### config.mk
export PLATFORM = ihp-sg13g2
export DESIGN_NAME = sprite_line_renderer
export DESIGN_NICKNAME = d
export VERILOG_FILES = /design/src/rtl/sprite_line_renderer.sv
export SDC_FILE = /design/constraint.sdc
export NUM_CORES = 1
export LEC_CHECK = 0
export ABC_CLOCK_PERIOD_IN_PS = 2200
export BUFFER_PORTS_ARGS = -buffer_cell sg13g2_buf_2
export CAP_MARGIN = 20
export CORE_UTILIZATION = 55
export CTS_CLUSTER_SIZE = 6
export DETAILED_ROUTE_END_ITERATION = 12
export PLACE_DENSITY = 0.83
export REMOVE_ABC_BUFFERS = 1
export SLEW_MARGIN = 20
export SYNTH_ARGS = -nofsm -noshare
export SYNTH_HDL_FRONTEND = slang
export SYNTH_SLANG_ARGS = --single-unit
export TNS_END_PERCENT = 30
### constraint.sdc
create_clock -name clk -period 2.2 [get_ports clk]
set_clock_uncertainty 0.15 [all_clocks]
set_input_delay 0.33 -clock clk [delete_from_list [all_inputs] [get_ports clk]]
set_output_delay 0.33 -clock clk [all_outputs]
set_load 0.02 [all_outputs]
### src/rtl/sprite_line_renderer.sv
// Sprite line renderer: sprite instance table, per-line ROM fetch during blanking,
// and a shadow/active double buffer serialized into a per-pixel "sprite on" stream.
module sprite_line_renderer #(
  parameter  int NUM_SPRITES = 4,
  localparam int SW          = (NUM_SPRITES > 1) ? $clog2(NUM_SPRITES) : 1
) (
  input  logic          clk,
  input  logic          reset,
  input  logic          table_we,
  input  logic [SW-1:0] table_addr,
  input  logic [25:0]   table_data,
  input  logic          fetch_start,
  input  logic [9:0]    fetch_line,
  input  logic          line_commit,
  input  logic [9:0]    hpos,
  output logic          rom_read_enable,
  output logic [3:0]    rom_sprite_ID,
  output logic [1:0]    rom_orientation,
  output logic [2:0]    rom_line_index,
  input  logic [7:0]    rom_data,
  output logic          fetch_busy,
  output logic          fetch_done,
  output logic          pixel_on,
  output logic [SW-1:0] pixel_slot
);

  typedef enum logic [1:0] {IDLE, FETCH, DONE} state_t;

  state_t state, next_state;

  // Sprite table
  logic [9:0] tab_x      [NUM_SPRITES];
  logic [9:0] tab_y      [NUM_SPRITES];
  logic [3:0] tab_id     [NUM_SPRITES];
  logic [1:0] tab_orient [NUM_SPRITES];

  // Shadow (being fetched) and active (being displayed) line buffers
  logic [7:0] shadow_buf [NUM_SPRITES];
  logic [9:0] shadow_x   [NUM_SPRITES];
  logic       shadow_val [NUM_SPRITES];
  logic [7:0] active_buf [NUM_SPRITES];
  logic [9:0] active_x   [NUM_SPRITES];
  logic       active_val [NUM_SPRITES];

  logic [SW-1:0] slot;
  logic [9:0]    line;
  logic [9:0]    dy;
  logic          slot_hit;
  logic          last_slot;

  assign dy        = line - tab_y[slot];
  assign slot_hit  = (dy < 10'd8) && (tab_id[slot] < 4'd9);
  assign last_slot = (slot == SW'(NUM_SPRITES - 1));

  // State register
  always_ff @(posedge clk) begin
    if (reset) state <= IDLE;
    else       state <= next_state;
  end

  // Next-state logic
  always_comb begin
    // NOTE: every always_comb output gets a default first so no path leaves it unassigned (no latch).
    next_state = state;
    unique case (state)
      IDLE:    if (fetch_start) next_state = FETCH;
      FETCH:   if (last_slot)   next_state = DONE;
      DONE:    next_state = IDLE;
      default: next_state = IDLE;
    endcase
  end

  // Output logic: ROM request is driven only while a hitting slot is visited
  always_comb begin
    fetch_busy      = (state == FETCH);
    fetch_done      = (state == DONE);
    rom_read_enable = 1'b0;
    rom_sprite_ID   = 4'd0;
    rom_orientation = 2'd0;
    rom_line_index  = 3'd0;
    if (state == FETCH && slot_hit) begin
      rom_read_enable = 1'b1;
      rom_sprite_ID   = tab_id[slot];
      rom_orientation = tab_orient[slot];
      rom_line_index  = dy[2:0];
    end
  end

  // Slot counter and latched line
  always_ff @(posedge clk) begin
    // NOTE: sequential state uses non-blocking assignments so every register sees pre-edge values.
    if (reset) begin
      slot <= '0;
      line <= '0;
    end else if (state == IDLE && fetch_start) begin
      slot <= '0;
      line <= fetch_line;
    end else if (state == FETCH && !last_slot) begin
      slot <= slot + 1'b1;
    end
  end

  // Table, shadow and active buffers
  always_ff @(posedge clk) begin
    if (reset) begin
      // NOTE: these arrays are small flops with a defined reset value, so they are reset, unlike RAM.
      for (int i = 0; i < NUM_SPRITES; i++) begin
        tab_x[i]      <= '0;
        tab_y[i]      <= '0;
        tab_id[i]     <= 4'hF;
        tab_orient[i] <= '0;
        shadow_buf[i] <= '0;
        shadow_x[i]   <= '0;
        shadow_val[i] <= 1'b0;
        active_buf[i] <= '0;
        active_x[i]   <= '0;
        active_val[i] <= 1'b0;
      end
    end else begin
      if (table_we)
        {tab_x[table_addr], tab_y[table_addr], tab_id[table_addr], tab_orient[table_addr]}
          <= table_data;

      if (state == FETCH) begin
        if (slot_hit) begin
          shadow_buf[slot] <= ~rom_data;
          shadow_x[slot]   <= tab_x[slot];
          shadow_val[slot] <= 1'b1;
        end else begin
          shadow_val[slot] <= 1'b0;
        end
      end

      // Commit copies pre-edge shadow contents; same-edge shadow writes land next line
      if (line_commit) begin
        for (int i = 0; i < NUM_SPRITES; i++) begin
          active_buf[i] <= shadow_buf[i];
          active_x[i]   <= shadow_x[i];
          active_val[i] <= shadow_val[i];
        end
      end
    end
  end

  // Display: per-slot offset, lowest-numbered lit slot wins
  logic [9:0]    disp_dx [NUM_SPRITES];
  logic          lit_any;
  logic [SW-1:0] lit_slot;

  always_comb begin
    for (int i = 0; i < NUM_SPRITES; i++)
      disp_dx[i] = hpos - active_x[i];
  end

  always_comb begin
    lit_any  = 1'b0;
    lit_slot = '0;
    for (int i = NUM_SPRITES - 1; i >= 0; i--) begin
      if (active_val[i] && disp_dx[i] < 10'd8 && active_buf[i][~disp_dx[i][2:0]]) begin
        lit_any  = 1'b1;
        lit_slot = SW'(i);
      end
    end
  end

  always_ff @(posedge clk) begin
    if (reset) begin
      pixel_on   <= 1'b0;
      pixel_slot <= '0;
    end else begin
      pixel_on   <= lit_any;
      pixel_slot <= lit_slot;
    end
  end

endmodule

* After elaboration in Yosys (flattened, before gate mapping)
Memories as Yosys holds them, arrays and structs flattened.
Index checks and enable logic that the tools add are counted.
** Word-level totals
- Bits in registers :: 121
- Bits in writable memories :: 152
- Input bits :: 61
- Output and inout bits :: 15
- Word-level logic and storage cells :: 173
- Memories kept :: 6
** Memories
- active_x :: depth 4, bits a word 10, read ports 4, clocked after memory_dff 0, write ports 4, line 42 : logic [9:0] active_x [NUM_SPRITES];
- shadow_x :: depth 4, bits a word 10, read ports 4, clocked after memory_dff 0, write ports 4, line 39 : logic [9:0] shadow_x [NUM_SPRITES];
- active_buf :: depth 4, bits a word 8, read ports 4, clocked after memory_dff 0, write ports 4, line 41 : logic [7:0] active_buf [NUM_SPRITES];
- shadow_buf :: depth 4, bits a word 8, read ports 4, clocked after memory_dff 0, write ports 4, line 38 : logic [7:0] shadow_buf [NUM_SPRITES];
- active_val :: depth 4, bits a word 1, read ports 4, clocked after memory_dff 0, write ports 4, line 43 : logic active_val [NUM_SPRITES];
- shadow_val :: depth 4, bits a word 1, read ports 4, clocked after memory_dff 0, write ports 4, line 40 : logic shadow_val [NUM_SPRITES];
** Operators by class
- Add/subtract/negate cells :: 6
- Magnitude comparators :: 13
- Equal/unequal tests :: 5
- Multiplexer cells :: 79
- Bitwise gates (word level) :: 20
- Reductions and logical operators :: 22
** Operators with widths (count)
- two-way mux 10 bit :: 10
- bitwise mux 40 bit :: 2
- < comparator 10 x 4 -> 1 bit, second input constant :: 5
- subtractor 10 bit :: 5
- binary-select mux 10 bit (select 2 bit) :: 2
- two-way mux 8 bit :: 5
- two-way mux 1 bit :: 32
- two-way mux 2 bit :: 11
- demux 10 bit (select 2 bit) :: 1
- bitwise mux 16 bit :: 1
- < comparator 3 x 4 -> 1 bit, second input constant :: 4
- two-way mux 4 bit :: 4
- logical AND 1 bit :: 13
- OR 1 bit :: 13
- binary-select mux 1 bit (select 3 bit) :: 4
- inverter 3 bit :: 4
- OR reduction 10 bit :: 1
- binary-select mux 4 bit (select 2 bit) :: 1
- bitwise mux 8 bit :: 1
- demux 4 bit (select 2 bit) :: 1
- inverter 8 bit :: 1
- OR reduction 8 bit :: 1
- >= comparator 3 bit, second input constant :: 2
- inverter 2 -> 3 bit :: 2
- 17 further kinds :: 19

* Longest topological paths before layout
- Depth in word-level cells :: 14
- Gate-level depth with buffers :: 15
- Gate-level depth less buffers :: 10

* Worst setup path before layout
Ideal clock, no wire load.
- Kind :: register -> output
- From :: reg slot[0]
- To :: out rom_sprite_ID[0]
- Data arrival time :: 1.790 ns
- Data required time :: 1.720 ns
- Path slack :: -0.070 ns
- Stages on the path, launching flop included :: 13
- Path buffers :: 3
- Path through :: dfrbpq_1 > buf_16 > mux4_1 > nand3_1 > a221oi_1 > or4_1 > a221oi_1 > or3_1 > nand4_1 > buf_4 > nor2_2 > buf_2 > and2_1
** Between the ends
- Word-level cells in the longest chain between the ends :: 9
- Elaborated cells on any way between the ends :: 13
- Those cells by class :: 1 x add/sub; 2 x order compare; 7 x mux; 1 x bitwise; 2 x reduce/logical
** Ends and longest elaborated chain
- start: declaration :: line 45 : logic [SW-1:0] slot;
- start signal: assignment :: line 99 : slot <= slot + 1'b1;
- inverter 2 -> 3 bit (implied by the code) (*) :: line 51, 52, 83
- binary-select mux 10 bit (select 2 bit) :: line 51 : assign dy = line - tab_y[slot];
- two-way mux 10 bit (implied by the code) (2 in series) :: line 51
- subtractor 10 bit :: line 51
- < comparator 10 x 4 -> 1 bit :: line 52 : assign slot_hit = (dy < 10'd8) && (tab_id[slot] < 4'd9);
- logical AND 1 bit :: line 52
- logical AND 1 bit :: line 81 : if (state == FETCH && slot_hit) begin
- two-way mux 4 bit (*) :: line 81
- end: declaration :: line 17 : output logic [3:0] rom_sprite_ID,
Mark *: on every way between the ends. The rest lies on a longest branch, timed or not. The select of a mux whose other input is x is not followed.

* Final worst setup path
- From :: reg slot[0]
- To :: out rom_line_index[2]
** Between the ends
- Word-level cells in the longest chain between the ends :: 9
- Elaborated cells on any way between the ends :: 13
- Those cells by class :: 1 x add/sub; 2 x order compare; 7 x mux; 1 x bitwise; 2 x reduce/logical
** Ends and longest elaborated chain
- inverter 2 -> 3 bit (implied by the code) (*) :: line 51, 52
- binary-select mux 10 bit (select 2 bit) :: line 51
- two-way mux 10 bit (implied by the code) (2 in series) :: line 51
- subtractor 10 bit :: line 51
- < comparator 10 x 4 -> 1 bit :: line 52
- logical AND 1 bit :: line 52
- logical AND 1 bit :: line 81
- two-way mux 3 bit (*) :: line 81
- end: declaration :: line 19 : output logic [2:0] rom_line_index,
Marks and branches as above.

==> results.json <==
{
  "layout-drive-gt1-share_pct": 10.5,
  "seqPwrFrac_pct": 53.9,
  "drv_fanout": 0,
  "setup_ws_ns": -0.636,
  "cp_max_fo": 7,
  "port_buffers": 75,
  "ys_types": 37,
  "synth_ff_type": "dfrbpq_1",
  "yosys_warnings": 1,
  "vias_per_cell": 6.06,
  "hold_path_depth": 3,
  "routedWlPerCell_um": 26.1,
  "core_mm2": 0.0473,
  "grt_overflow": 0,
  "cpMostUsedCell": "buf_1",
  "max_freq_mhz": 353,
  "startpoint": "slot[0]",
  "synth_cells": 1572,
  "antenna_cells": 0,
  "placed_area_mm2": 0.0298,
  "routed_wl_um": 54300,
  "endpoint_kind": "output pin",
  "finish.net_count": 2136,
  "path_delay_family": "buffers and inverters",
  "rows": 57,
  "reg2reg_from": "slot[0]",
  "grt_max_degree": 9,
  "crit_buf_inv": 16,
  "tapCellCount": 0,
  "wl_metal2_um": 28900,
  "grt_pass1_vias": 12200,
  "syn_to_final_growth_pct": 22.9,
  "top_usage_layer": "Metal2",
  "metal3_usage_pct": 15.1,
  "path_class": "flip-flop to output pin",
  "slew_headroom_pct": 83.7,
  "switching_share_pct": 16.4,
  "htree_levels": 3,
  "power_leakage_nw": 1140,
  "critPathMaxStageDelay_ns": 0.29,
  "drt_iter0_drc": 888,
  "ys_ff_latch": 273,
  "dieArea_mm2": 0.0650,
  "hold_start": "fetch_line[0]",
  "initial_utilization_pct": 56.3,
  "internal-power_w": 0.0106,
  "yosysSeqAreaShare_pct": 50.2,
  "hold_path.class": "primary input to flip-flop",
  "cp.arrival_ns": 2.36,
  "startpoint_type": "flip-flop",
  "antenna_found_initial": 0,
  "hold_viol_final": 0,
  "crit_cells": 21,
  "ir_drop_mv": 7.98,
  "violations": "negative setup slack",
  "via_count": 12600,
  "hold_ws_ns": 0.0430,
  "place.gp.congestion": 0.514,
  "cts_root_buffer": "buf_8",
  "grt_pass1_wl_um": 83600,
  "cts_buffers": 55,
  "clk_pin_slew_ns": 0.02,
  "gr-usage-metal4_pct": 0.466,
  "fin_crit_sh_pct": 129,
  "synth.avg_cell_area_um2": 16.9,
  "use_metal2_pct": 28.7,
  "setup_tns_ns": -35.64,
  "worstPathRequired_ns": 1.72,
  "cts_tree": "done",
  "fin_area_mm2": 0.0327,
  "dieWidth_um": 255,
  "drv_slew": 0,
  "drv_cap": 0,
  "crit_chain": "buf_8, mux4_1, nand3_1, buf_1, buf_1, buf_1, buf_1, buf_1, buf_1, buf_1, buf_1, buf_1, buf_1, buf_1, buf_1, buf_1, buf_1, nand2_2, xor2_1, nor3_2, buf_2",
  "power_density_mw_per_mm2": 387,
  "dr.pass1.iters": 5,
  "drc_errors": 0,
  "tightest_slew_ns": 0.408,
  "metal4_wirelength_um": 3950,
  "power_frac_comb_pct": 5.8,
  "grt_setup_unrepaired": "true",
  "slowest_stage": "mux4_1",
  "power.switching_w": 0.00208,
  "nFillCells": 2074,
  "postCtsHoldBufs": 0,
  "setup_viol": 86,
  "dr_wl_metal3_um": 21300,
  "groute.usage.overall_pct": 10.7,
  "pwr-share-clk_pct": 40.3,
  "finalPower_w": 0.0127,
  "pin_count": 76,
  "finalCriticalPeriod_ns": 2.84,
  "clk_latency_ns": 0.32,
  "clock_path_buffers": 3,
  "r2r.worst_path.cells": 16,
  "die_height_um": 255,
  "status": "complete, but fails checks",
  "ant_nets": 0,
  "dp_hpwl_um": 39600,
  "syn_area_mm2": 0.0266,
  "clock-sinks": 273
}
[path summary, 6_finish.rpt]
kind / endpoint / slack (ns)
max reg2reg: shadow_x[0][2] / -0.49
max: rom_line_index[2] / -0.64
min: line[0] / 0.04
min reg2reg: active_buf[3][0] / 0.14
[cell usage in the layout, fill, tap and decap left out, types with 50 or more instances in the layout]
master | Yosys | final
inv_1 | 68 | 68
nand2_1 | 294 | 292
buf_2 | 1 | 89
nor2b_1 | 63 | 63
buf_1 | 92 | 165
mux2_1 | 78 | 78
nor2_1 | 51 | 50
nand2b_1 | 123 | 123
buf_16 | 3 | 51
dfrbpq_1 | 273 | 272
a21oi_1 | 210 | 208
tiehi | 1 | 273
[metal layers]
layer	share of wire [%]	vias up
Metal1	-	6279
Metal2	53	5702
Metal3	39	598
Metal4	7.3	9
Metal5	0.081	-
[state kept, by name, indices dropped and copies added (netlist names), 8 cells and up]
signal	count
active_x	40
shadow_buf	32
tab_x	40
shadow_x	40
tab_id	16
tab_orient	8
line	10
tab_y	40
active_buf	32
[cell type report]
class,instances,area [um^2],share of cell area (%)
Inverter,68,370,1.13
Clock buffer,58,2410,7.38
Timing Repair Buffer,281,2680,8.19
Tie cell,273,1980,6.06
Sequential cell,273,13400,40.9
Multi-Input combinational cell,1123,11900,36.4
[cell families (layout without fill, tap and decap cells)]
| logic type | after synthesis | count (layout) | synth area share, % |
|---|---|---|---|
| XOR/XNOR | 37 | 37 | 2.02 |
| AND/OR/NAND/NOR | 689 | 689 | 22.0 |
| multiplexers | 112 | 112 | 10.2 |
| buffers and inverters | 175 | 407 | 5.28 |
| AO/OA/AOI/OAI | 285 | 285 | 10.2 |
| other | 1 | 273 | 0.0273 |
| flip-flops | 273 | 273 | 50.2 |
[tightest hold or removal path, cell delays in order]
cell     delay, ns
buf_2         0.06
a22oi_1       0.06
inv_1         0.03
[timing repair]
item | 4_1_cts | 5_1_grt
gates resized for setup | 18 | 17
endpoints found under the hold margin | 0 | 0
setup buffers | 22 | 10
pin swaps | 13 | 14
setup endpoints to repair | 85 | 86
[cell usage after synthesis, types with 2 or more instances]
master    count  area share (%)
and3_1        5            0.24
and2_1       16            0.55
nand3_1      25            0.85
mux4_1       34             4.9
a21o_1        7            0.33
nor2_1       51             1.4
buf_1        92             2.5
nor2_2       17            0.70
nor2b_1      63             2.1
mux2_1       78             5.3
nand3b_1      5            0.24
nor4_2        2            0.16
nor3_2        7            0.43
a221oi_1     13            0.71
o21ai_1      34             1.2
nand2b_1    123             4.2
inv_1        68             1.4
buf_16        3            0.51
a21oi_1     210             7.2
a22oi_1      19            0.77
and4_1        4            0.22
nor4_1        7            0.29
xnor2_1      27             1.5
dfrbpq_1    273              50
xor2_1       10            0.55
or3_1         7            0.33
or2_1        24            0.82
nor2b_2       3            0.14
nand4_1       8            0.33
nand2_1     294             8.0
nor3_1       27            0.92
a21oi_2       2            0.11
buf_4         4            0.22
buf_8         7            0.62
[through the flow]
step / instances / setup slack [ns] / util (%)
floorplan: 1737 / -1.47 / -
global placement: 1988 / -0.111 / 63.1
detailed placement: 1988 / -0.229 / 63.1
CTS: 2067 / -0.528 / 68.8
global route: 2076 / -0.799 / 69.2
finish: 2076 / -0.636 / 69.2
[power by group through the flow]
stage               clock network (W)  logic, W  registers (W)
floorplan                           0  0.000401        0.00688
global placement                    0  0.000666        0.00687
detailed placement                  0  0.000685        0.00687
CTS                           0.00512  0.000702        0.00682
global route                  0.00531  0.000798        0.00683
finish                        0.00511  0.000734        0.00683
(Power assumes the default switching activity.)
